## config.mk

```make
export PLATFORM = ihp-sg13g2
export DESIGN_NAME = pipe_adder
export DESIGN_NICKNAME = d
export VERILOG_FILES = /design/src/rtl/pipe_adder_pkg.sv /design/src/rtl/pipe_adder_chunk.sv /design/src/rtl/pipe_adder.sv
export SDC_FILE = /design/constraint.sdc
export NUM_CORES = 1
export LEC_CHECK = 0
export BUFFER_PORTS_ARGS = -buffer_cell sg13g2_buf_4
export CAP_MARGIN = 20
export CORE_AREA = 17 17 183 186
export DETAILED_ROUTE_END_ITERATION = 6
export DIE_AREA = 0 0 200 203
export PLACE_DENSITY_LB_ADDON = 0.3
export SLEW_MARGIN = 20
export SYNTH_ARGS = -nofsm -noshare
export SYNTH_HDL_FRONTEND = slang
export SYNTH_SLANG_ARGS = --single-unit
export TNS_END_PERCENT = 10
```

## constraint.sdc

```tcl
create_clock -name clk -period 2.72 [get_ports clk]
set_clock_uncertainty 0.2 [all_clocks]
set_input_delay 0.408 -clock clk [delete_from_list [all_inputs] [get_ports clk]]
set_output_delay 0.408 -clock clk [all_outputs]
set_load 0.005 [all_outputs]
```

## src/rtl/pipe_adder_pkg.sv

```systemverilog
// Shared types for the pipelined chunked adder: operation encoding and the
// per-stage control beat (valid bit plus the carry handed to the next stage).
package pipe_adder_pkg;

    typedef enum logic {
        OP_ADD = 1'b0,
        OP_SUB = 1'b1
    } op_e;

    typedef struct packed {
        logic valid;
        logic carry;
    } stage_ctl_t;

endpackage

```

## src/rtl/pipe_adder_chunk.sv

```systemverilog
// CHUNK-wide combinational adder slice with carry in and carry out; one
// instance per pipeline stage of pipe_adder.
module pipe_adder_chunk
    import pipe_adder_pkg::*;
#(
    parameter int CHUNK = 8
) (
    input  logic [CHUNK-1:0] a,
    input  logic [CHUNK-1:0] b,
    input  logic             ci,
    output logic [CHUNK-1:0] sum,
    output logic             co
);

    assign {co, sum} = {1'b0, a} + {1'b0, b} + {{CHUNK{1'b0}}, ci};

endmodule

```

## src/rtl/pipe_adder.sv

```systemverilog
// Pipelined WIDTH-bit adder/subtractor, CHUNK bits per stage, with valid/ready
// flow control. Optional macro PIPE_ADDER_SAT_EN saturates addC on signed overflow.
module pipe_adder
    import pipe_adder_pkg::*;
#(
    parameter int WIDTH = 32,
    parameter int CHUNK = 8
) (
    input  logic             clk,
    input  logic             rst_n,
    input  logic             in_valid,
    output logic             in_ready,
    input  logic [WIDTH-1:0] inputA,
    input  logic [WIDTH-1:0] inputB,
    input  logic             cin,
    input  logic             op,
    output logic             out_valid,
    input  logic             out_ready,
    output logic [WIDTH-1:0] addC,
    output logic             cout,
    output logic             ovf
);

    localparam int NSTAGE = WIDTH / CHUNK;
    localparam int LAST   = NSTAGE - 1;

    if (WIDTH % CHUNK != 0) begin : g_bad_chunk
        $error("pipe_adder: WIDTH must be a multiple of CHUNK");
    end

    logic             advance;
    logic             is_sub;

    stage_ctl_t       ctl_r  [NSTAGE];
    logic [WIDTH-1:0] a_r    [NSTAGE];
    logic [WIDTH-1:0] b_r    [NSTAGE];
    logic [WIDTH-1:0] s_r    [NSTAGE];
    logic             ovf_r;

    stage_ctl_t       ctl_in [NSTAGE];
    logic [WIDTH-1:0] a_in   [NSTAGE];
    logic [WIDTH-1:0] b_in   [NSTAGE];
    logic [WIDTH-1:0] s_in   [NSTAGE];
    logic [WIDTH-1:0] s_next [NSTAGE];
    logic [CHUNK-1:0] chunk_sum [NSTAGE];
    logic             chunk_co  [NSTAGE];

    logic             a_sign;
    logic             b_sign;
    logic             r_sign;
    logic             ovf_next;
    logic [WIDTH-1:0] res_next;

    assign advance   = !out_valid || out_ready;
    assign in_ready  = advance;
    assign is_sub    = (op_e'(op) == OP_SUB);

    // Subtraction enters stage 0 as A + ~B + 1; later stages take the skewed operands.
    always_comb begin
        a_in[0]         = inputA;
        b_in[0]         = is_sub ? ~inputB : inputB;
        ctl_in[0].valid = in_valid;
        ctl_in[0].carry = is_sub ? 1'b1 : cin;
        s_in[0]         = '0;
        for (int k = 1; k < NSTAGE; k++) begin
            a_in[k]   = a_r[k-1];
            b_in[k]   = b_r[k-1];
            ctl_in[k] = ctl_r[k-1];
            s_in[k]   = s_r[k-1];
        end
    end

    for (genvar k = 0; k < NSTAGE; k++) begin : g_stage
        pipe_adder_chunk #(.CHUNK(CHUNK)) u_chunk (
            .a   (a_in[k][k*CHUNK +: CHUNK]),
            .b   (b_in[k][k*CHUNK +: CHUNK]),
            .ci  (ctl_in[k].carry),
            .sum (chunk_sum[k]),
            .co  (chunk_co[k])
        );
    end

    always_comb begin
        for (int k = 0; k < NSTAGE; k++) begin
            s_next[k] = s_in[k];
            s_next[k][k*CHUNK +: CHUNK] = chunk_sum[k];
        end
    end

    assign a_sign   = a_in[LAST][WIDTH-1];
    assign b_sign   = b_in[LAST][WIDTH-1];
    assign r_sign   = s_next[LAST][WIDTH-1];
    assign ovf_next = (a_sign == b_sign) && (r_sign != a_sign);

`ifdef PIPE_ADDER_SAT_EN
    // Clamp toward the operand sign: 0x7F..F for positive, 0x80..0 for negative.
    assign res_next = ovf_next ? {a_sign, {(WIDTH-1){~a_sign}}} : s_next[LAST];
`else
    assign res_next = s_next[LAST];
`endif

    always_ff @(posedge clk) begin
        if (!rst_n) begin
            for (int k = 0; k < NSTAGE; k++) begin
                ctl_r[k] <= '0;
                a_r[k]   <= '0;
                b_r[k]   <= '0;
                s_r[k]   <= '0;
            end
            ovf_r <= 1'b0;
        end else if (advance) begin
            for (int k = 0; k < NSTAGE; k++) begin
                ctl_r[k].valid <= ctl_in[k].valid;
                ctl_r[k].carry <= chunk_co[k];
                a_r[k]         <= a_in[k];
                b_r[k]         <= b_in[k];
                s_r[k]         <= (k == LAST) ? res_next : s_next[k];
            end
            ovf_r <= ovf_next;
        end
    end

    assign out_valid = ctl_r[LAST].valid;
    assign addC      = s_r[LAST];
    assign cout      = ctl_r[LAST].carry;
    assign ovf       = ovf_r;

endmodule

```

==> results of run 1 <==
-- worst paths after layout --
path	start	endpoint	slack, ps	depth (start not counted)
worst max register to register	ctl_r[1][0]	s_r[2][23]	860	8
worst max-delay path	ctl_r[3][1]	in_ready	840	4
worst min-delay path	inputA[8]	a_r[0][8]	20	3
worst min register to register	s_r[2][22]	s_r[2][22]	90	2
-- worst max-delay path, stage by stage (launching register included) --
cell      delay (ps)
dfrbpq_1         210
nor2b_1          200
inv_1            200
buf_1            180
buf_4            110
-- metal layers --
| metal | global-route usage [%] | up-vias |
|---|---|---|
| Metal4 | 0.161 | 3 |
| Metal2 | 25.1 | 3492 |
| Metal1 | - | 4325 |
| Metal5 | 0 | - |
| Metal3 | 16.2 | 170 |
-- state kept, by name, indices dropped and copies added (netlist names) --
register  cells
b_r          48
s_r          80
a_r          48
ctl_r         8
ovf           1
-- area by class of cell --
| cell class | count | area [sq um] | share of cell area [%] |
|---|---|---|---|
| clock buffers | 49 | 1500 | 6.87 |
| inverters | 18 | 99.8 | 0.456 |
| multi-input cells | 807 | 7300 | 33.4 |
| flip-flops and latches | 185 | 9060 | 41.4 |
| clock inverters | 7 | 38.1 | 0.174 |
| tie cells | 185 | 1340 | 6.13 |
| repair buffers | 224 | 2540 | 11.6 |
-- what timing repair did --
| action | in CTS | in global routing |
|---|---|---|
| endpoints found under the hold margin | 9 | 7 |
| gates resized for setup | 0 | 0 |
| endpoints found under the setup margin | 0 | 0 |
| hold buffers | 9 | 7 |
-- placed cells by master, fill, tap and decap left out, types with 2 or more instances in the layout --
cell,count
nand2_1,286
dfrbpq_1,185
tiehi,185
a21oi_1,157
buf_4,106
buf_1,101
nor2_1,89
nor3_1,48
xnor2_1,44
o21ai_1,41
xor2_1,41
buf_8,33
inv_1,24
nand3_1,20
buf_16,16
dlygate4sd3_1,16
a21o_1,12
or2_1,12
nand4_1,9
and2_1,8
nand2b_1,8
a221oi_1,7
a22oi_1,5
or3_1,5
nor2b_1,4
or4_1,3
nor4_2,2
and3_1,2
-- power groups by stage --
stage	registers (mW)	clock network [mW]	logic (mW)
5_1_grt	3.97	2.72	0.524
6_report	3.96	2.58	0.467
3_3_place_gp	3.98	0	0.430
2_1_floorplan	3.96	0	0.302
3_5_place_dp	3.99	0	0.442
4_1_cts	3.96	2.60	0.455
-- logic make-up after synthesis --
family	Yosys count	share of synthesized area (%)
other	1	0.0424
buffers and inverters	105	4.47
and+or+nand+nor	498	22.9
DFF	185	52.9
xor gates and xnor gates	85	7.20
AOI/OAI and AO/OA	223	12.4
muxes	1	0.106
==> reports/metrics.csv, run 1 <==
metric,value,unit
status,finished with violations,
violations,max-fanout violations,
gr-total-overflow,0,
finalCritPeriodShare,69.0,%
cts_max_path_buffers,3,
yosys.area.top_type,dfrbpq_1,
seq_power_share,56.5,%
p_int,5.86,mW
fill_cells,1112,
drive_above_1_share,10.8,%
num_antenna_cells,0,
clkSinkCount,185,
hold_class,in -> reg,
taps,0,
wl_metal3,13400,microns
wirelength,30500,microns
fin_crit,1880,ps
synth_area_per_cell,15.6,sq um
cts_root_buffer,buf_8,
yosysMostFrequentCell,nand2_1,
p_total,7.00,mW
core,0.0275,sq mm
maxCapViolCount,0,
vias,7990,
dieArea,0.0406,sq mm
cts_buffers,49,
utilization,79.5,%
p_leak,510,nW
yosys-top-cells-area,"dfrbpq_1 53%, nand2_1 12%, a21oi_1 8.3%",
hpwlAfterDp,23500,microns
rows,44,
setup_viol,0,
finalNonFillerCells,1475,
critPathKind,reg -> out,
synthCells,1098,
ys_types,31,
worstPathRequired,2110,ps
synthTopCellsByCount,"286 x nand2_1, 185 x dfrbpq_1, 157 x a21oi_1, 89 x nor2_1, 84 x buf_1",
drv_fanout,1,
io_pins,106,
place_inst,1403,
ys_warn_count,1,
drcViolationCount,0,
fin_tns_setup,0,ps
synth_top_area_share,52.9,%
power_density,320,mW/mm^2
cts_tree,done,
synth_ff_type,dfrbpq_1,
ys_ff_latch,185,
final_area,0.0219,sq mm
grt_pass1_wl,49700,microns
synth_area,0.0171,sq mm
antenna_found_initial,0,
start_util,62.2,%
fin_ws,844,ps
avgRoutedWirePerCell,20.6,microns
cp-start-kind,flop,
end_kind,output pin,
fp.dieH,203,microns
grt_max_degree,17,
ir_drop,8620,uV
via_per_inst,5.42,
antenna_left,0,
timing.fmax,533,MHz
clkPwrFrac,36.9,%
cts_setup_buffers,0,
gp_congestion,0.563,
top_layer_used,Metal5,
place_area,0.0201,sq mm
fin_nets,1540,
numPortBuffers,105,
grt_pass1_vias,8307,
cts_max_level,5,
pre_cts_ws,611,ps
clock_latency,380,ps
hold_violations,0,
rsz0062_at_grt,no,
die_w,200,microns
p_switching,1.15,mW
drtIter0Drc,420,
wl_metal2,16200,microns
drt_pre_antenna_iters,5,
clk_pin_slew,30,ps
p_comb_share,6.7,%
synthToLayoutAreaGrowth,27.7,%
ys_seq_area_share,52.9,%
tightestPinTransition,347,ps
slew_viol_final,0,
wl_metal4,788,microns
critPathMaxFanout,6,
holdWs,16.7,ps
cp.arrival,1270,ps
switching_share,16.4,%
grtUsageTotal,10.2,%
relSlewSlack,86.2,%
No activity file was read; power rests on OpenSTA's default activity.
==> inputs of run 2 (changes only) <==
--- a/config.mk
+++ b/config.mk
@@ -5,11 +5,12 @@
 export SDC_FILE = /design/constraint.sdc
 export NUM_CORES = 1
 export LEC_CHECK = 0
+export ABC_AREA = 1
 export BUFFER_PORTS_ARGS = -buffer_cell sg13g2_buf_4
 export CAP_MARGIN = 20
-export CORE_AREA = 17 17 183 186
+export CORE_AREA = 17 17 189 192
 export DETAILED_ROUTE_END_ITERATION = 6
-export DIE_AREA = 0 0 200 203
+export DIE_AREA = 0 0 206 209
 export PLACE_DENSITY_LB_ADDON = 0.3
 export SLEW_MARGIN = 20
 export SYNTH_ARGS = -nofsm -noshare
==> constraint.sdc (replaced) <==
create_clock -name clk -period 1.7 [get_ports clk]
set_clock_uncertainty 0.2 [all_clocks]
set_input_delay 0.255 -clock clk [delete_from_list [all_inputs] [get_ports clk]]
set_output_delay 0.255 -clock clk [all_outputs]
set_load 0.005 [all_outputs]
==> run 2 against run 1 <==
  * The run still ends with max-fanout violations unresolved
  * Synthesized cell count down 18%
  * Area after synthesis is 11% lower
  * Sequential share of layout area up 1.7 points
  * Final area is 3.9% lower
  * Routed wire length is 12% lower
  * Sequential power rose by 59%
  * Clock power up 60%
  * Final cell count fell by 7.4%
  * Setup slack lost 800 ps
  * Global-route usage fell by 1.8 points
  * Critical path type is now reg -> reg
==> reports/metrics.csv, run 2 <==
metric,value,unit,change
p_int,9.38,mW,+60%
synth_area,0.0152,sq mm,-11%
cts_root_buffer,buf_8,,
fin_nets,1431,,-7.1%
path_delay_family,buffers and inverters,,
final_cell_mix,"214 x nand2_1, 199 x o21ai_1, 185 x tiehi",,
wl_metal2,14500,microns,-11%
via_per_inst,4.84,,-11%
synth_area_per_cell,16.8,sq um,+7.5%
taps,0,,unchanged
clkSinkCount,185,,unchanged
start_util,52.0,%,-10 points
final_area,0.0210,sq mm,-3.9%
setup_viol,0,,unchanged
critPathKind,reg -> reg,,
rrSetupSlack,40,ps,-820 ps
avgRoutedWirePerCell,19.6,microns,-5.1%
cp.arrival,1700,ps,+430 ps
ir_drop,7330,uV,-15%
crit_path_top_delay_cell,dfrbpq_2,,
fp.dieH,209,microns,+3.0%
ys_types,21,,-32%
worstHoldEndpoint,ctl_r[0][0],,
hold_depth,6,,+3
p_switching,1.79,mW,+56%
timing.fmax,603,MHz,
fill_cells,1352,,+22%
fin_tns_setup,0,ps,unchanged
synth_compound_area_share,12.9,%,+0.55 points
synthToLayoutAreaGrowth,38.7,%,
numPortBuffers,105,,unchanged
core,0.0291,sq mm,+5.8%
violations,max-fanout violations,,
synth_xor_area_share,6.03,%,-1.2 points
clock_latency,370,ps,about the same
cp-start-kind,flop,,
synthTopCellsByCount,"233 x nand2_1, 199 x o21ai_1, 185 x dfrbpq_1, 96 x inv_1, 38 x buf_1",,
synth_ff_type,dfrbpq_1,,
fin_ws,42.3,ps,-802 ps
clkPwrFrac,36.9,%,about the same
grt_pass1_wl,42700,microns,-14%
synth_comb_area_leader,simple AND/OR/NAND/NOR gates,,
ys_seq_area_share,59.8,%,+6.9 points
ys_ff_latch,185,,unchanged
fin_crit,1660,ps,
cts_buffers,49,,unchanged
cts_max_level,5,,unchanged
gp_congestion,0.529,,-6.1%
largest_reg_flops,80,,unchanged
rsz0062_at_grt,yes,,
rows,45,,+2.3%
critPathMaxFanout,3,,-3
power_density,531,mW/mm^2,+66%
antenna_left,0,,unchanged
yosys-top-cells-area,"dfrbpq_1 60%, o21ai_1 12%, nand2_1 11%",,
hpwlAfterDp,19600,microns,-16%
yosys.area.top_type,dfrbpq_1,,
dieArea,0.0431,sq mm,+6.0%
cts_max_path_buffers,3,,unchanged
path_buf_inv,13,,+10
utilization,72.2,%,-7.3 points
grtUsageTotal,8.33,%,-1.8 points
wl_metal3,11500,microns,-14%
critical-path-max-stage-delay,190,ps,-20 ps
gr-total-overflow,0,,unchanged
final_common_cell,nand2_1,,
wirelength,26800,microns,-12%
largest-register,s_r,,
status,finished with violations,,
slew_viol_final,0,,unchanged
drive_above_1_share,16.9,%,+6.1 points
antenna_found_initial,0,,unchanged
clk_pin_slew,30,ps,about the same
worstPathRequired,1740,ps,-370 ps
rr_worst_depth,16,,+8
die_w,206,microns,+3.0%
hold_violations,0,,unchanged
p_leak,661,nW,+30%
drcViolationCount,0,,unchanged
drv_fanout,1,,unchanged
finalCritPeriodShare,97.5,%,
worstPathCellList,xor2_1 -> buf_1 -> buf_1 -> buf_1 -> buf_1 -> buf_1 -> buf_1 -> buf_1 -> buf_1 -> buf_1 -> buf_1 -> buf_1 -> buf_1 -> buf_1 -> nor2_1 -> o21ai_1,,
place_area,0.0184,sq mm,-8.4%
cts_tree,done,,
path_depth,16,,+12
tightestPinTransition,324,ps,-23.6 ps
relSlewSlack,87.1,%,+0.94 points
drt_pre_antenna_iters,4,,-1
synth_top_area_share,59.8,%,+6.9 points
seqCellArea,0.00907,sq mm,about the same
switching_share,16.0,%,-0.35 points
ys_warn_count,1,,unchanged
grt_max_degree,17,,unchanged
pre_cts_ws,-27.6,ps,-639 ps
yosysMostFrequentCell,nand2_1,,
p_comb_share,6.7,%,about the same
multi_input_area,0.00527,sq mm,-28%
synthCells,904,,-18%
drtIter0Drc,247,,-41%
maxCapViolCount,0,,unchanged
crit_top_cell,buf_1,,
num_antenna_cells,0,,unchanged
min_from,inputB[7],,
io_pins,106,,unchanged
seq_power_share,56.4,%,about the same
wl_metal4,715,microns,-9.3%
muxShareOfSynthArea,0,%,-0.11 points
hold_class,in -> reg,,
reg2reg_to,s_r[1][8],,
synthSimpleGateAreaFrac,15.3,%,-7.6 points
grt_pass1_vias,6979,,-16%
end_kind,flop,,
largestRegisters,"s_r: 80 flops, a_r: 48 flops, b_r: 48 flops",,
r2r-start,b_r[0][8],,
holdWs,18.6,ps,+1.98 ps
vias,6614,,-17%
run 2: cell types whose count changed in the layout (fill, tap and decap cells not counted), sizes merged, moves of 15 or more:
cell         previous run  this run
o21ai                  41       199
a21oi                 157        15
inv                    25       104
nor2                   89        21
nor3                   48         0
dlygate4sd3            16        52
nand2                 286       266
xnor2                  44        29
run 2: cell families (layout without fill, tap and decap cells):
kind of cell / count (synthesis) / count (layout)
AND/OR/NAND/NOR: 300 / 300
AO/OA/AOI/OAI: 215 / 215
flip-flops: 185 / 185
buffers and inverters: 140 / 418
XOR/XNOR: 63 / 63
other: 1 / 185
run 2: timing repair:
item | 4_1_cts | 5_1_grt
hold buffers | 52 | 0
setup buffers | 0 | 23
endpoints found under the setup margin | 4 | 10
pin swaps | 1 | 9
hold endpoints to repair | 51 | 0
gates resized for setup | 1 | 23
run 2: worst min-delay path, stage by stage:
cell	delay (ps)
buf_4	60
xor2_1	80
nand2_1	50
nand2_2	50
nand2_2	30
nand2_2	30
run 2: worst max-delay path by stage:
stage                  endpoint       start
floorplan           ctl_r[0][0]          op
detailed placement    s_r[0][7]          op
finish                s_r[1][8]   b_r[0][8]
global placement    ctl_r[0][0]          op
CTS                  s_r[3][31]  b_r[0][88]
global route          s_r[1][8]   b_r[0][8]
run 2: routing by layer:
layer	vias to the layer above	GRT usage, %	share of wire [%]
Metal1	3739	-	-
Metal5	-	0	0.075
Metal3	99	13.6	43
Metal2	2772	20.2	54
Metal4	4	0.141	2.7
run 2: power by group through the flow:
stage	registers (mW)	logic (mW)	clock network [mW]
global route	6.32	0.834	4.37
global placement	6.34	0.616	0
CTS	6.30	0.712	4.18
floorplan	6.32	0.395	0
finish	6.30	0.746	4.13
detailed placement	6.35	0.631	0
run 2: stage by stage:
stage | power [mW] | instances
final | 11.2 | 1366
after CTS | 11.2 | 1345
after global placement | 6.96 | 1237
after floorplan | 6.72 | 1088
after global routing | 11.5 | 1366
after detailed placement | 6.98 | 1237
run 2: area by class of cell:
class / count / area share [%]
timing repair buffer: 265 / 15.6
clock inverter: 7 / 0.181
multi-input combinational: 578 / 25.1
inverter: 97 / 2.54
sequential: 185 / 43.1
clock buffer: 49 / 7.15
tie: 185 / 6.38
==> inputs of run 3 (changes only) <==
--- a/config.mk
+++ b/config.mk
@@ -8,9 +8,9 @@
 export ABC_AREA = 1
 export BUFFER_PORTS_ARGS = -buffer_cell sg13g2_buf_4
 export CAP_MARGIN = 20
-export CORE_AREA = 17 17 189 192
+export CORE_AREA = 17 17 175 178
 export DETAILED_ROUTE_END_ITERATION = 6
-export DIE_AREA = 0 0 206 209
+export DIE_AREA = 0 0 192 195
 export PLACE_DENSITY_LB_ADDON = 0.3
 export SLEW_MARGIN = 20
 export SYNTH_ARGS = -nofsm -noshare
==> constraint.sdc (replaced) <==
create_clock -name clk -period 2.03 [get_ports clk]
set_clock_uncertainty 0.2 [all_clocks]
set_input_delay 0.3045 -clock clk [delete_from_list [all_inputs] [get_ports clk]]
set_output_delay 0.3045 -clock clk [all_outputs]
set_load 0.005 [all_outputs]
==> run 3 against run 2 <==
  * Routed wire length increased by 3.8%
  * The flow still finishes with violations (max-fanout violations)
  * Largest power group unchanged
  * Setup slack gained 140 ps
  * Highest routed layer is now Metal4
  * Non-clock buffer count fell by 34
  * Via count grew 2.0%
  * Worst hold slack improved by 40 ps
  * Sequential share of layout area grew 0.85 points
  * Register-to-register slack gained 140 ps
  * Die area decreased by 13%
  * Total power fell by 16%
  * Sequential power decreased by 16%
==> reports/metrics.csv, run 3 (synthesized netlist as in run 2, its figures left out) <==
metric,value,unit,change
timing.fmax,541,MHz,-10%
grtUsagemetal3,14.9,%,+1.3 points
path_buf_inv,0,,-13
worstPathCellList,xor2_1 -> nand2_2 -> o21ai_1 -> nand2_2 -> nand2_2 -> nand2_2 -> nand2_1 -> nand2_1 -> nand2_1 -> nand2_1 -> nand2_1 -> nand2_2 -> nand2_2 -> nand2_2 -> nand2_2 -> xor2_1 -> o21ai_1,,
core,0.0250,sq mm,-14%
clk_pin_slew,30,ps,about the same
worstPathRequired,2070,ps,+330 ps
p_int,7.84,mW,-17%
cts_max_level,5,,unchanged
cts_max_path_buffers,3,,unchanged
grt_pass1_wl,44800,microns,+4.9%
multi_input_area,0.00521,sq mm,-1.2%
numPortBuffers,105,,unchanged
die_w,192,microns,-6.8%
drtIter0Drc,307,,+24%
rr_worst_depth,17,,+1
start_util,60.7,%,+8.6 points
dieArea,0.0374,sq mm,-13%
top_usage_layer,Metal2,,
gr-total-overflow,0,,unchanged
hold_class,in -> reg,,
pre_cts_ws,134,ps,+162 ps
gp_congestion,0.534,,+0.85%
fin_tns_setup,0,ps,unchanged
hpwlAfterDp,19800,microns,+0.66%
synthToLayoutAreaGrowth,35.9,%,
path_depth,17,,+1
drt_pre_antenna_iters,4,,unchanged
p_leak,439,nW,-34%
rsz0062_at_grt,no,,
cp-start-kind,flop,,
final_area,0.0206,sq mm,-2.0%
fin_nets,1397,,-2.4%
hold_depth,5,,-1
antenna_found_initial,0,,unchanged
hold_violations,0,,unchanged
clkPwrFrac,37.2,%,+0.3 points
cts_tree,done,,
final_common_cell,nand2_1,,
final_cell_mix,"232 x nand2_1, 199 x o21ai_1, 185 x dfrbpq_1, 185 x tiehi, 106 x buf_4",,
grt_pass1_vias,6994,,+0.21%
fin_ws,180,ps,+138 ps
crit_top_cell,nand2_2,,
io_pins,106,,unchanged
drcViolationCount,0,,unchanged
grt_max_degree,17,,unchanged
crit_path_top_delay_cell,dfrbpq_1,,
seqCellArea,0.00906,sq mm,about the same
path_delay_family,simple AND/OR/NAND/NOR gates,,
switching_share,16.2,%,+0.19 points
relSlewSlack,88.3,%,+1.3 points
critPathKind,reg -> reg,,
drive_above_1_share,14.8,%,-2.1 points
finalCritPeriodShare,91.1,%,-6.4 points
seq_power_share,56.5,%,about the same
critPathMaxFanout,3,,unchanged
end_kind,flop,,
fill_cells,939,,-31%
fp.dieH,195,microns,-6.7%
avgRoutedWirePerCell,20.9,microns,+6.5%
status,finished with violations,,
largest_reg_flops,80,,unchanged
grtUsageTotal,10.1,%,+1.8 points
tightestPinTransition,292,ps,-31.4 ps
place_area,0.0182,sq mm,-1.1%
rows,42,,-6.7%
fin_crit,1850,ps,+192 ps
p_switching,1.51,mW,-15%
p_comb_share,6.4,%,-0.3 points
num_antenna_cells,0,,unchanged
vias,6746,,+2.0%
largestRegisters,"s_r: 80 flops, a_r: 48 flops, b_r: 48 flops",,
critical-path-max-stage-delay,200,ps,about the same
metal4_usage,0.197,%,+0.056 points
cts_buffers,49,,unchanged
grt.metal2_usage,26.4,%,+6.2 points
cp.arrival,1890,ps,+190 ps
ir_drop,10700,uV,+47%
wirelength,27800,microns,+3.8%
drv_fanout,1,,unchanged
cts_root_buffer,buf_8,,
clkSinkCount,185,,unchanged
largest-register,s_r,,
taps,0,,unchanged
setup_viol,0,,unchanged
antenna_left,0,,unchanged
slew_viol_final,0,,unchanged
via_per_inst,5.06,,+4.6%
clock_latency,370,ps,about the same
power_density,454,mW/mm^2,-15%
violations,max-fanout violations,,
maxCapViolCount,0,,unchanged
## run 3: cell type report
class	instances	share of cell area, %
timing repair buffer	231	14.2
sequential	185	44.0
multi-input combinational	578	25.3
tie	185	6.51
clock buffer	49	7.30
clock inverter	7	0.185
inverter	97	2.59
## run 3: worst reg2reg max path: cells and delay by family, from the launching register on
kind                      cells  stage delay [ps]
DFF                           1              200
xor gates and xnor gates      2              320
and+or+nand+nor              13              860
AOI/OAI and AO/OA             2              150
## run 3: path summary, 6_finish.rpt
kind / start / to / slack, ps
worst max-delay path: a_r[0][88] / s_r[3][31] / 180
worst max register to register: a_r[0][88] / s_r[3][31] / 180
worst min-delay path: inputA[6] / s_r[0][7] / 60
worst min register to register: b_r[0][25] / b_r[0][57] / 80
## run 3: layer usage
layer / wire [microns] / part of all wire [%]
Metal3: 11200 / 40
Metal5: 0 / 0
Metal4: 986 / 3.5
Metal2: 15600 / 56
## run 3: power groups by stage
stage	Combinational, mW	Sequential, mW	Clock (mW)
2_1_floorplan	0.331	5.30	0
3_3_place_gp	0.496	5.31	0
3_5_place_dp	0.513	5.32	0
4_1_cts	0.582	5.28	3.51
5_1_grt	0.663	5.29	3.66
6_report	0.596	5.28	3.47
## run 3: what timing repair did
action                                 in CTS  in global routing
gates resized for setup                     0                  2
setup endpoints to repair                   0                  1
endpoints found under the hold margin      51                  0
setup buffers                               0                  1
hold buffers                               52                  0
## run 3: per-stage QoR
| stage | cells | hold WS (ps) | power [mW] | util [%] |
|---|---|---|---|---|
| global route | 1332 | 51.3 | 9.61 | 82.5 |
| CTS | 1331 | 32.1 | 9.37 | 82.4 |
| finish | 1332 | 58.2 | 9.35 | 82.5 |
| global placement | 1222 | 73.4 | 5.80 | 72.8 |
| detailed placement | 1223 | 73.4 | 5.83 | 72.8 |
| floorplan | 1088 | 66.7 | 5.63 | - |
